--- config.mk ---
export PLATFORM = ihp-sg13g2
export DESIGN_NAME = uart_tx_flat
export DESIGN_NICKNAME = d
export VERILOG_FILES = /design/src/rtl/uart_pkg.sv /design/src/rtl/uart_tx_if.sv /design/src/rtl/uart_baud_gen.sv /design/src/rtl/uart_tx.sv /design/src/flat_wrapper.sv
export SDC_FILE = /design/constraint.sdc
export NUM_CORES = 1
export LEC_CHECK = 0
export BUFFER_PORTS_ARGS = -buffer_cell sg13g2_buf_4
export CORE_ASPECT_RATIO = 1.4
export CORE_UTILIZATION = 45
export CTS_BUF_LIST = sg13g2_buf_2
export DETAILED_ROUTE_END_ITERATION = 16
export SYNTH_ARGS = -nofsm -noshare
export SYNTH_HDL_FRONTEND = slang
export SYNTH_HIERARCHICAL = 1
export SYNTH_SLANG_ARGS = --single-unit
--- constraint.sdc ---
create_clock -name clk -period 3.45 [get_ports clk]
set_input_delay 0.1725 -clock clk [delete_from_list [all_inputs] [get_ports clk]]
set_output_delay 0.1725 -clock clk [all_outputs]
set_load 0.02 [all_outputs]
--- src/rtl/uart_pkg.sv ---
// uart_pkg: state encoding and framing constants shared by the UART transmitter and receiver
package uart_pkg;
  localparam int OVERSAMPLE = 16;
  localparam int DBITS = 8;
  localparam int PAR_NONE = 0;
  localparam int PAR_EVEN = 1;
  localparam int PAR_ODD = 2;
  typedef enum logic [2:0] {S_IDLE, S_START, S_DATA, S_PARITY, S_STOP} state_t;
endpackage

--- src/rtl/uart_tx_if.sv ---
// uart_tx_if: upstream FIFO read port and serial line of the UART transmitter
interface uart_tx_if;
  import uart_pkg::*;
  logic fifo_empty;
  logic [DBITS-1:0] fifo_r_data;
  logic fifo_rd;
  logic tx;
  logic tx_busy;
  logic tx_done_tick;
  modport master (input fifo_empty, fifo_r_data, output fifo_rd, tx, tx_busy, tx_done_tick);
  modport slave (output fifo_empty, fifo_r_data, input fifo_rd, tx, tx_busy, tx_done_tick);
endinterface

--- src/rtl/uart_baud_gen.sv ---
// uart_baud_gen: DVSR-modulo counter with synchronous clear producing a one-cycle oversample tick
module uart_baud_gen #(
  parameter int DVSR = 163
) (
  input  logic clk,
  input  logic rst,
  input  logic clr_i,
  output logic tick_o
);
  localparam int W = $clog2(DVSR);
  logic [W-1:0] cnt_q, cnt_d;
  assign tick_o = cnt_q == W'(DVSR - 1);
  always_comb cnt_d = (clr_i || tick_o) ? '0 : cnt_q + 1'b1;
  always_ff @(posedge clk) cnt_q <= !rst ? '0 : cnt_d;
endmodule

--- src/rtl/uart_tx.sv ---
// uart_tx: FIFO-fed UART transmitter, 16x oversampled bit timing, optional parity, 1 or 2 stop bits
module uart_tx
  import uart_pkg::*;
#(
  parameter int DVSR = 163,
  parameter int PARITY = 0,
  parameter int STOP_BITS = 1
) (
  input logic clk,
  input logic rst,
  uart_tx_if.master io
);
  localparam logic [4:0] BIT_LAST = 5'(OVERSAMPLE - 1);
  localparam logic [4:0] STOP_LAST = 5'(OVERSAMPLE * STOP_BITS - 1);
  state_t state_q, state_d;
  logic [4:0] s_q, s_d;
  logic [2:0] n_q, n_d;
  logic [DBITS:0] sh_q, sh_d;
  logic tx_q, tx_d, done_q, done_d, tick, bit_end, par;
  uart_baud_gen #(.DVSR(DVSR)) u_baud (.clk(clk), .rst(rst), .clr_i(io.fifo_rd), .tick_o(tick));
  assign io.fifo_rd = rst && state_q == S_IDLE && !io.fifo_empty;
  assign io.tx = tx_q;
  assign io.tx_busy = state_q != S_IDLE;
  assign io.tx_done_tick = done_q;
  assign par = (^io.fifo_r_data) ^ (PARITY == PAR_ODD);
  always_comb begin
    state_d = state_q;
    s_d = s_q;
    n_d = n_q;
    sh_d = sh_q;
    done_d = 1'b0;
    bit_end = tick && s_q == (state_q == S_STOP ? STOP_LAST : BIT_LAST);
    if (state_q != S_IDLE && tick) s_d = bit_end ? '0 : s_q + 1'b1;
    case (state_q)
      S_IDLE: if (io.fifo_rd) begin
        state_d = S_START;
        s_d = '0;
        n_d = '0;
        sh_d = {par, io.fifo_r_data};
      end
      S_START: if (bit_end) state_d = S_DATA;
      S_DATA: if (bit_end) begin
        sh_d = sh_q >> 1;
        n_d = n_q + 1'b1;
        if (n_q == 3'(DBITS - 1)) state_d = PARITY == PAR_NONE ? S_STOP : S_PARITY;
      end
      S_PARITY: if (bit_end) state_d = S_STOP;
      S_STOP: if (bit_end) begin
        state_d = S_IDLE;
        done_d = 1'b1;
      end
      default: state_d = S_IDLE;
    endcase
    tx_d = state_d == S_START ? 1'b0 : (state_d == S_DATA || state_d == S_PARITY) ? sh_d[0] : 1'b1;
  end
  always_ff @(posedge clk) begin
    if (!rst) begin
      state_q <= S_IDLE;
      s_q <= '0;
      n_q <= '0;
      sh_q <= '0;
      tx_q <= 1'b1;
      done_q <= 1'b0;
    end else begin
      state_q <= state_d;
      s_q <= s_d;
      n_q <= n_d;
      sh_q <= sh_d;
      tx_q <= tx_d;
      done_q <= done_d;
    end
  end
endmodule

--- src/flat_wrapper.sv ---
// flat-port wrapper written by rule: the top's interface ports become plain ports
module uart_tx_flat import uart_pkg::*;
#(
  parameter int DVSR = 163,
  parameter int PARITY = 0,
  parameter int STOP_BITS = 1
)
  (clk, rst, io_fifo_empty, io_fifo_r_data, io_fifo_rd, io_tx, io_tx_busy, io_tx_done_tick);
  uart_tx_if io_i ();
  input logic clk;
  input logic rst;
  input wire logic [$bits(io_i.fifo_empty)-1:0] io_fifo_empty;
  input wire logic [$bits(io_i.fifo_r_data)-1:0] io_fifo_r_data;
  output wire logic [$bits(io_i.fifo_rd)-1:0] io_fifo_rd;
  output wire logic [$bits(io_i.tx)-1:0] io_tx;
  output wire logic [$bits(io_i.tx_busy)-1:0] io_tx_busy;
  output wire logic [$bits(io_i.tx_done_tick)-1:0] io_tx_done_tick;
  assign io_i.fifo_empty = io_fifo_empty;
  assign io_i.fifo_r_data = io_fifo_r_data;
  assign io_fifo_rd = io_i.fifo_rd;
  assign io_tx = io_i.tx;
  assign io_tx_busy = io_i.tx_busy;
  assign io_tx_done_tick = io_i.tx_done_tick;
  uart_tx #(.DVSR(DVSR), .PARITY(PARITY), .STOP_BITS(STOP_BITS)) u_core (.clk(clk), .rst(rst), .io(io_i));
endmodule
==> metrics.txt, run 1 <==
largest net degree at the start of global routing=9; status=complete, no violations; hold_buf cts=0; Worst setup SP type=flip-flop; max-fanout violation count=0; Metal4 WL post-DR=95 um; crit-path max FO=8; filler cell count=341; Worst Path Arrival=2.09 ns; TritonCTS Buffers=9; antenna-violating nets left=0; hpwl dp=3.31 mm; multi-input combinational cell area=1240 um^2; I/O Buffers=14; n_taps=0; Max Root-Sink Buffers=2; WL/cell=20.4 um; layout cell share with drive strength beyond 1=13.0%; Final #Nets=226; Final Hold Fails=0; warning count from the yosys run=5; Residual DRC=0; Cells after Synth=162; antenna fix cells=0; CP Capture Type=flip-flop; Total GRT Usage=5.28%; Metal3 wire len=1.76 mm; Die Height=129 um; critical path's top delay family=simple AND/OR/NAND/NOR gates; DR vias=1233; FF-to-FF Start=u_core/u_baud/cnt_q[0]$_SDFF_PP0_; Crit. Startpoint=u_core/u_baud/cnt_q[0]$_SDFF_PP0_; io pins=15; H-Tree Depth=3; Synth-to-Final Area Change=16.7%; grt total ovfl=0; Tmin final=1.97 ns; Power Density=203 nW/um^2; max incr delay on CP=0.29 ns; post-layout util=54.8%; Crit path required time=3.57 ns; Clock Root Buffer=buf_2; DR iter-0 viols=85; Initial Utilization=47.0%; Worst Hold Class=primary input to flip-flop; routed wire length=4.39 mm; Slew @ Worst Pin=0.366 ns; leakage power=182 nW; Peak Freq=508 MHz; CORE AREA=6010 um^2; fin crit share=57.1%; Worst-Skew Late Latency=0.25 ns; Slew Viols, Final=0; Die X=102 um; Clk pin slew, worst setup/hold paths=0.05 ns; Synth Area per Inst=17.4 um^2; Std-Cell Rows=24; CP max-delay cell=and4_1; Metal2 Wirelength=2.53 mm; register area share after synthesis=52.1%; antenna violations before repair=0; skew final=0.00964 ns; Seq cells post-synth=30; CTS resizes=0; crit-path most repeated cell=nor4_2; Mapped Area=2820 um^2; worst reg-to-reg path cell count=8; worst r2r dst=u_core/io.tx$_SDFF_PN1_; Hold Startpoint=rst; TritonCTS clock tree=done; First-pass DRT Iterations=4; Hold EP=u_core/s_q[4]$_SDFF_PN0_; kind of critical path=flip-flop to flip-flop; Post-CTS Setup Repair Bufs=0; first-pass GRT wire length=7.32 mm; # setup viols final=0; die area=13100 um^2; Buffers & Inverters on Critical Path=1; Yosys cell types=30; Main synth FF type=dfrbpq_1; worst rel slew slack=85.4%; unrepaired setup endpoints after global routing=no; FF-to-FF setup slack=1.48 ns; DR vias/cell=5.73; number of global-route vias before repair=1263; TNS Setup=0 ns; Fin Hold WS=0.108 ns; crit-path cells=nor4_2 > and4_1 > nand3_1 > nor4_2 > buf_1 > nor2_1 > a221oi_1 > o21ai_1; WHS Path Cells=2; sequential cell area=1470 um^2; Worst path depth=8; RD Place Congestion=0.482; maximum VDD drop=0.00170 V; CTS sink cnt=30; max-capacitance violation count=0
-- placed cells by master (no fill, tap or decap), drive strengths merged, types with 2 or more instances in the layout --
| cell | n |
|---|---|
| xor2 | 6 |
| a221oi | 4 |
| nor3 | 6 |
| or3 | 3 |
| nand4 | 2 |
| nor4 | 4 |
| or2 | 3 |
| nand2b | 2 |
| nor2b | 4 |
| nor2 | 16 |
| dfrbpq | 30 |
| o21ai | 8 |
| xnor2 | 10 |
| a22oi | 10 |
| nand2 | 16 |
| tiehi | 30 |
| nand3 | 6 |
| and4 | 2 |
| a21oi | 10 |
| buf | 28 |
| and2 | 4 |
| inv | 7 |
-- report_power, final --
group	switching, mW	internal [mW]
combinational	0.0273	0.0228
clock	0.0775	0.0526
sequential	0.00566	0.481
-- logic make-up after synthesis --
group                  count (synthesis)  synth area share [%]
flip-flops                            30                  52.1
AND/OR/NAND/NOR                       71                  23.7
XOR/XNOR                              16                  8.23
other                                  2                 0.515
buffers and inverters                 10                  3.34
AO/OA/AOI/OAI                         33                  12.1
-- flip-flops by register name (all words and copies together), names as in the netlist --
signal / count
u_core/io.tx_done_tick: 1
u_core/u_baud/cnt_q: 8
u_core/state_q: 3
u_core/sh_q: 9
u_core/io.tx: 1
u_core/n_q: 3
u_core/s_q: 5
-- layout make-up --
type | instances | area share [%]
tie | 30 | 6.62
multi-input combinational | 120 | 37.8
clock inverter | 2 | 0.331
timing repair buffer | 19 | 7.28
clock buffer | 9 | 2.48
sequential | 30 | 44.7
inverter | 5 | 0.882
-- metrics by stage --
step                      cell area, um^2  setup WS (ns)  power (mW)  instances
after detailed placement             3200           1.51       0.543        204
final                                3290           1.48       0.667        215
after global placement               3200           1.56       0.543        204
after global routing                 3290           1.26       0.693        215
after floorplan                      3020           1.97       0.525        190
after CTS                            3290           1.48       0.673        215
-- how the worst max path moves through the flow --
stage	end	slack, ns
4_1_cts	u_core/io.tx$_SDFF_PN1_	1.48
3_3_place_gp	u_core/io.tx$_SDFF_PN1_	1.56
6_report	u_core/io.tx$_SDFF_PN1_	1.48
3_5_place_dp	u_core/io.tx$_SDFF_PN1_	1.51
2_1_floorplan	u_core/io.tx$_SDFF_PN1_	1.97
5_1_grt	u_core/io.tx$_SDFF_PN1_	1.26
-- synthesized netlist by cell type (3+ instances only) --
library cell | number | area, um^2
buf_4 | 4 | 58.1
or3_1 | 3 | 38.1
or2_1 | 3 | 27.2
xor2_1 | 6 | 87.1
and2_1 | 4 | 36.3
dfrbpq_1 | 30 | 1470
nor2b_1 | 4 | 36.3
a21oi_1 | 10 | 90.7
inv_1 | 4 | 21.8
a22oi_1 | 10 | 108
nor2_1 | 16 | 116
nand2_1 | 16 | 116
o21ai_1 | 8 | 72.6
a221oi_1 | 4 | 58.1
xnor2_1 | 10 | 145
nand3_1 | 6 | 54.4
nor3_1 | 4 | 36.3
-- per-layer routing --
layer | share of wire, % | GRT usage (%) | up-vias
Metal5 | 0 | 0 | -
Metal4 | 2.2 | 0 | 0
Metal3 | 40 | 7.23 | 20
Metal2 | 58 | 15.2 | 543
Metal1 | - | - | 670
Power figures use the tool's default switching activity.
==> run 2: changes to the inputs <==
Clock period 3.45 ns to 2 ns, I/O delays scaled along.
==> run 2 against run 1 <==
Critical path type unchanged. Maximum frequency rose by 8.2%. Clock-buffer cell count did not move. Critical path depth rose by 1. Cell count rose by 2.8%. Clock power rose by 74%. Clock skew fell by 0.0051 ns. Flip-flop and latch count did not move. Sequential share of layout area fell by 0.70 points. Die area did not move. Hold slack got worse by 0.026 ns. Largest cell class unchanged. Register-to-register slack got worse by 1.3 ns. Highest routed layer is now Metal5. Sequential power rose by 72%.
==> metrics.txt, run 2 (synthesis gave the netlist of run 1 again) <==
Crit path required time=2.12 ns; unrepaired setup endpoints after global routing=no; Worst Hold Class=primary input to flip-flop; max incr delay on CP=0.29 ns; Total GRT Usage=5.32%; CP Capture Type=flip-flop; DR iter-0 viols=78; # setup viols final=0; routed wire length=4.54 mm; Slew @ Worst Pin=0.351 ns; WL/cell=20.6 um; Slew Viols, Final=0; status=complete, no violations; I/O Buffers=14; Worst-Skew Late Latency=0.24 ns; crit-path cells=nor4_2 > and4_1 > nand3_1 > nor4_2 > buf_1 > buf_1 > buf_1 > a22oi_1 > a21oi_1; Initial Utilization=47.0%; first-pass GRT wire length=7.15 mm; Peak Freq=550 MHz; hpwl dp=3.44 mm; skew final=0.00454 ns; Power Density=345 nW/um^2; DR vias/cell=5.73; max-fanout violation count=0; Regs by FF count=u_core/sh_q x9, u_core/u_baud/cnt_q x8, u_core/s_q x5; First-pass DRT Iterations=4; max FFs per register=9; min setup slack post-route=0.181 ns; most frequent cells in the layout=30 x dfrbpq_1, 30 x tiehi, 16 x nor2_1, 16 x nand2_1, 14 x buf_4; grt total ovfl=0; RD Place Congestion=0.485; Max Root-Sink Buffers=2; Worst setup SP type=flip-flop; Std-Cell Rows=24; Fin Hold WS=0.0824 ns; antenna violations before repair=0; CTS sink cnt=30; crit-path most repeated cell=buf_1; Die Height=129 um; post-layout util=55.6%; layout cell share with drive strength beyond 1=12.7%; CTS resizes=0; Residual DRC=0; antenna-violating nets left=0; maximum VDD drop=0.00359 V; Synth-to-Final Area Change=18.5%; Final #Nets=232; Cell Count, Final, Fillers Out=221; CP max-delay cell=and4_1; antenna fix cells=0; TritonCTS clock tree=done; TNS Setup=0 ns; Clock Root Buffer=buf_2; Clk pin slew, worst setup/hold paths=0.05 ns; largest net degree at the start of global routing=9; worst rel slew slack=86.0%; leakage power=176 nW; Final Hold Fails=0; die area=13100 um^2; io pins=15; number of global-route vias before repair=1225; H-Tree Depth=3; Die X=102 um; Worst Path Arrival=1.93 ns; max-capacitance violation count=0; TritonCTS Buffers=9; DR vias=1267; fin crit share=90.9%; DP Worst Slack=0.144 ns; Largest Register=u_core/sh_q; CORE AREA=6010 um^2; Tmin final=1.82 ns; n_taps=0; Placed Cells incl. Taps=204; crit-path max FO=7; kind of critical path=flip-flop to flip-flop
run 2: cell count changes in the layout (fill, tap and decap cells not counted):
cell and change:
dlygate4sd3_1 +1, buf_1 +5
run 2: final cells by class:
cell class | count | area [um^2]
fill | 348 | 2670
inverter | 5 | 29.0
clock inverter | 2 | 10.9
timing repair buffer | 25 | 292
sequential | 30 | 1470
tie | 30 | 218
multi-input combinational | 120 | 1240
clock buffer | 9 | 81.6
run 2: worst paths after layout:
kind | startpoint | to | slack [ns] | depth (start not counted)
worst max-delay path | u_core/u_baud/cnt_q[0]$_SDFF_PP0_ | u_core/sh_q[5]$_SDFFE_PN0P_ | 0.18 | 9
worst min-delay path | io_fifo_r_data[1] | u_core/sh_q[1]$_SDFFE_PN0P_ | 0.08 | 3
worst max register to register | u_core/u_baud/cnt_q[0]$_SDFF_PP0_ | u_core/sh_q[5]$_SDFFE_PN0P_ | 0.18 | 9
worst min register to register | u_core/s_q[4]$_SDFF_PN0_ | u_core/s_q[4]$_SDFF_PN0_ | 0.29 | 1
run 2: where the power goes:
| part | switching (mW) | total [mW] | internal, mW |
|---|---|---|---|
| registers | 0.0101 | 0.840 | 0.830 |
| logic | 0.0495 | 0.0899 | 0.0404 |
| clock network | 0.135 | 0.226 | 0.0908 |
| total | 0.194 | 1.16 | 0.961 |
run 2: what timing repair did:
action	in CTS	in global routing
hold endpoints to repair	0	1
setup buffers	0	5
setup endpoints to repair	0	6
hold buffers	0	1
run 2: per-stage QoR:
stage / area (um^2) / power [mW]
2_1_floorplan: 3020 / 0.906
5_1_grt: 3340 / 1.20
6_report: 3340 / 1.16
3_5_place_dp: 3200 / 0.939
4_1_cts: 3290 / 1.17
3_3_place_gp: 3200 / 0.936
run 2: layer usage:
layer,up-vias,wire (um),GRT usage (%)
Metal5,-,7,0
Metal4,2,111,0
Metal3,35,1730,7.42
Metal2,551,2690,15.1
Metal1,679,-,-
run 2: critical path: cells and delay by family (launching register included):
kind | cells | cell delay [ns]
buffers and inverters | 3 | 0.33
AOI/OAI and AO/OA | 2 | 0.17
and+or+nand+nor | 4 | 0.95
DFF | 1 | 0.23
==> run 3: changes to the inputs <==
Settings changed: CORE_ASPECT_RATIO 1.4 to default, CORE_UTILIZATION 45 to 60, PLACE_DENSITY from default to 0.83, SLEW_MARGIN from default to 20.
Clock period 2 ns to 1.94 ns, I/O delays scaled along.
==> run 3 against run 2 <==
Non-clock buffer count decreased by 2. Via count is 6.4% higher. Register-to-register slack is essentially flat. Largest power group unchanged.
==> metrics.txt, run 3 (synthesis gave the netlist of run 1 again) <==
hpwl dp=3.39 mm; skew final=0.00724 ns; grt total ovfl=0; Largest Register=u_core/sh_q; Worst Path Arrival=1.85 ns; die area=10700 um^2; antenna violations before repair=0; Max Root-Sink Buffers=2; Worst Hold Class=primary input to flip-flop; status=complete, no violations; Power Density=357 nW/um^2; First-pass DRT Iterations=4; CORE AREA=4380 um^2; Final Hold Fails=0; Placed Cells incl. Taps=204; Clock Root Buffer=buf_2; largest net degree at the start of global routing=9; Post-CTS Setup Repair Bufs=0; I/O Buffers=14; WL/cell=20.4 um; max FFs per register=9; hold_buf cts=0; RD Place Congestion=0.473; H-Tree Depth=3; Std-Cell Rows=17; max-fanout violation count=0; routed wire length=4.46 mm; Metal4 WL post-DR=240 um; Cell Count, Final, Fillers Out=219; TritonCTS clock tree=done; unrepaired setup endpoints after global routing=no; TritonCTS Buffers=9; CTS sink cnt=30; maximum VDD drop=0.00664 V; Total GRT Usage=6.37%; Die X=104 um; Regs by FF count=u_core/sh_q x9, u_core/u_baud/cnt_q x8, u_core/s_q x5; Final #Nets=230; Slew @ Worst Pin=0.360 ns; first-pass GRT wire length=7.37 mm; TNS Setup=0 ns; Worst-Skew Late Latency=0.23 ns; Die Height=104 um; leakage power=80.3 nW; DR iter-0 viols=75; Metal3 wire len=1.80 mm; DR vias=1348; most frequent cells in the layout=30 x dfrbpq_1, 30 x tiehi, 16 x nor2_1, 16 x nand2_1, 14 x buf_4; # setup viols final=0; n_taps=0; Clk pin slew, worst setup/hold paths=0.05 ns; number of global-route vias before repair=1285; io pins=15; Peak Freq=570 MHz; Metal2 Wirelength=2.41 mm; antenna-violating nets left=0; Initial Utilization=64.4%; antenna fix cells=0; kind of critical path=flip-flop to flip-flop; Fin Hold WS=0.0493 ns; worst rel slew slack=85.6%; Residual DRC=0; Worst setup SP type=flip-flop; Slew Viols, Final=0; max-capacitance violation count=0; CTS resizes=0; Crit path required time=2.04 ns; Synth-to-Final Area Change=17.7%; Tmin final=1.75 ns; fin crit share=90.4%; CP Capture Type=flip-flop; highest metal used=Metal5; layout cell share with drive strength beyond 1=13.2%; DR vias/cell=6.16; crit-path max FO=7
run 3: cell types whose count changed in the layout (fill, tap and decap cells not counted):
| cell | before | now |
|---|---|---|
| buf_1 | 10 | 8 |
| buf_2 | 9 | 10 |
| dlygate4sd3_1 | 1 | 0 |
run 3: layout make-up:
cell class / instances / area, um^2
Sequential cell: 30 / 1470
Multi-Input combinational cell: 120 / 1240
Fill cell: 200 / 1060
Timing Repair Buffer: 23 / 270
Tie cell: 30 / 218
Clock buffer: 9 / 81.6
Inverter: 5 / 29.0
Clock inverter: 2 / 10.9
run 3: layer usage:
metal,vias to the layer above,track usage [%]
Metal4,3,0.410
Metal1,675,-
Metal5,-,0
Metal3,59,8.72
Metal2,611,17.6
run 3: worst max-delay path, cell delays in order, from the launching register on:
cell and delay (ns):
dfrbpq_1 0.24, nor4_2 0.24, and4_1 0.29, nand3_1 0.17
nor4_2 0.21, buf_2 0.14, buf_1 0.16, a22oi_1 0.09
a21oi_1 0.09
run 3: path summary, 6_finish.rpt:
| kind | from | to | slack, ns | cells past startpoint |
|---|---|---|---|---|
| setup / recovery | u_core/u_baud/cnt_q[0]$_SDFF_PP0_ | u_core/sh_q[6]$_SDFFE_PN0P_ | 0.19 | 8 |
| hold / removal | rst | u_core/s_q[4]$_SDFF_PN0_ | 0.05 | 2 |
| setup reg to reg | u_core/u_baud/cnt_q[0]$_SDFF_PP0_ | u_core/sh_q[6]$_SDFFE_PN0P_ | 0.19 | 8 |
| hold reg to reg | u_core/s_q[4]$_SDFF_PN0_ | u_core/s_q[4]$_SDFF_PN0_ | 0.28 | 1 |
run 3: per-stage QoR:
stage	utilization [%]	setup slack [ns]	total power, mW	cell area, um^2
detailed placement	73.0	0.143	0.967	3200
global placement	73.0	0.269	0.963	3200
global route	75.8	0.0473	1.24	3320
finish	75.8	0.187	1.19	3320
CTS	75.1	0.116	1.19	3290
floorplan	-	0.465	0.934	3020
run 3: power breakdown:
group | internal, mW | switching (mW) | total (mW)
Clock | 0.0938 | 0.136 | 0.230
Sequential | 0.855 | 0.0107 | 0.866
Combinational | 0.0405 | 0.0503 | 0.0909
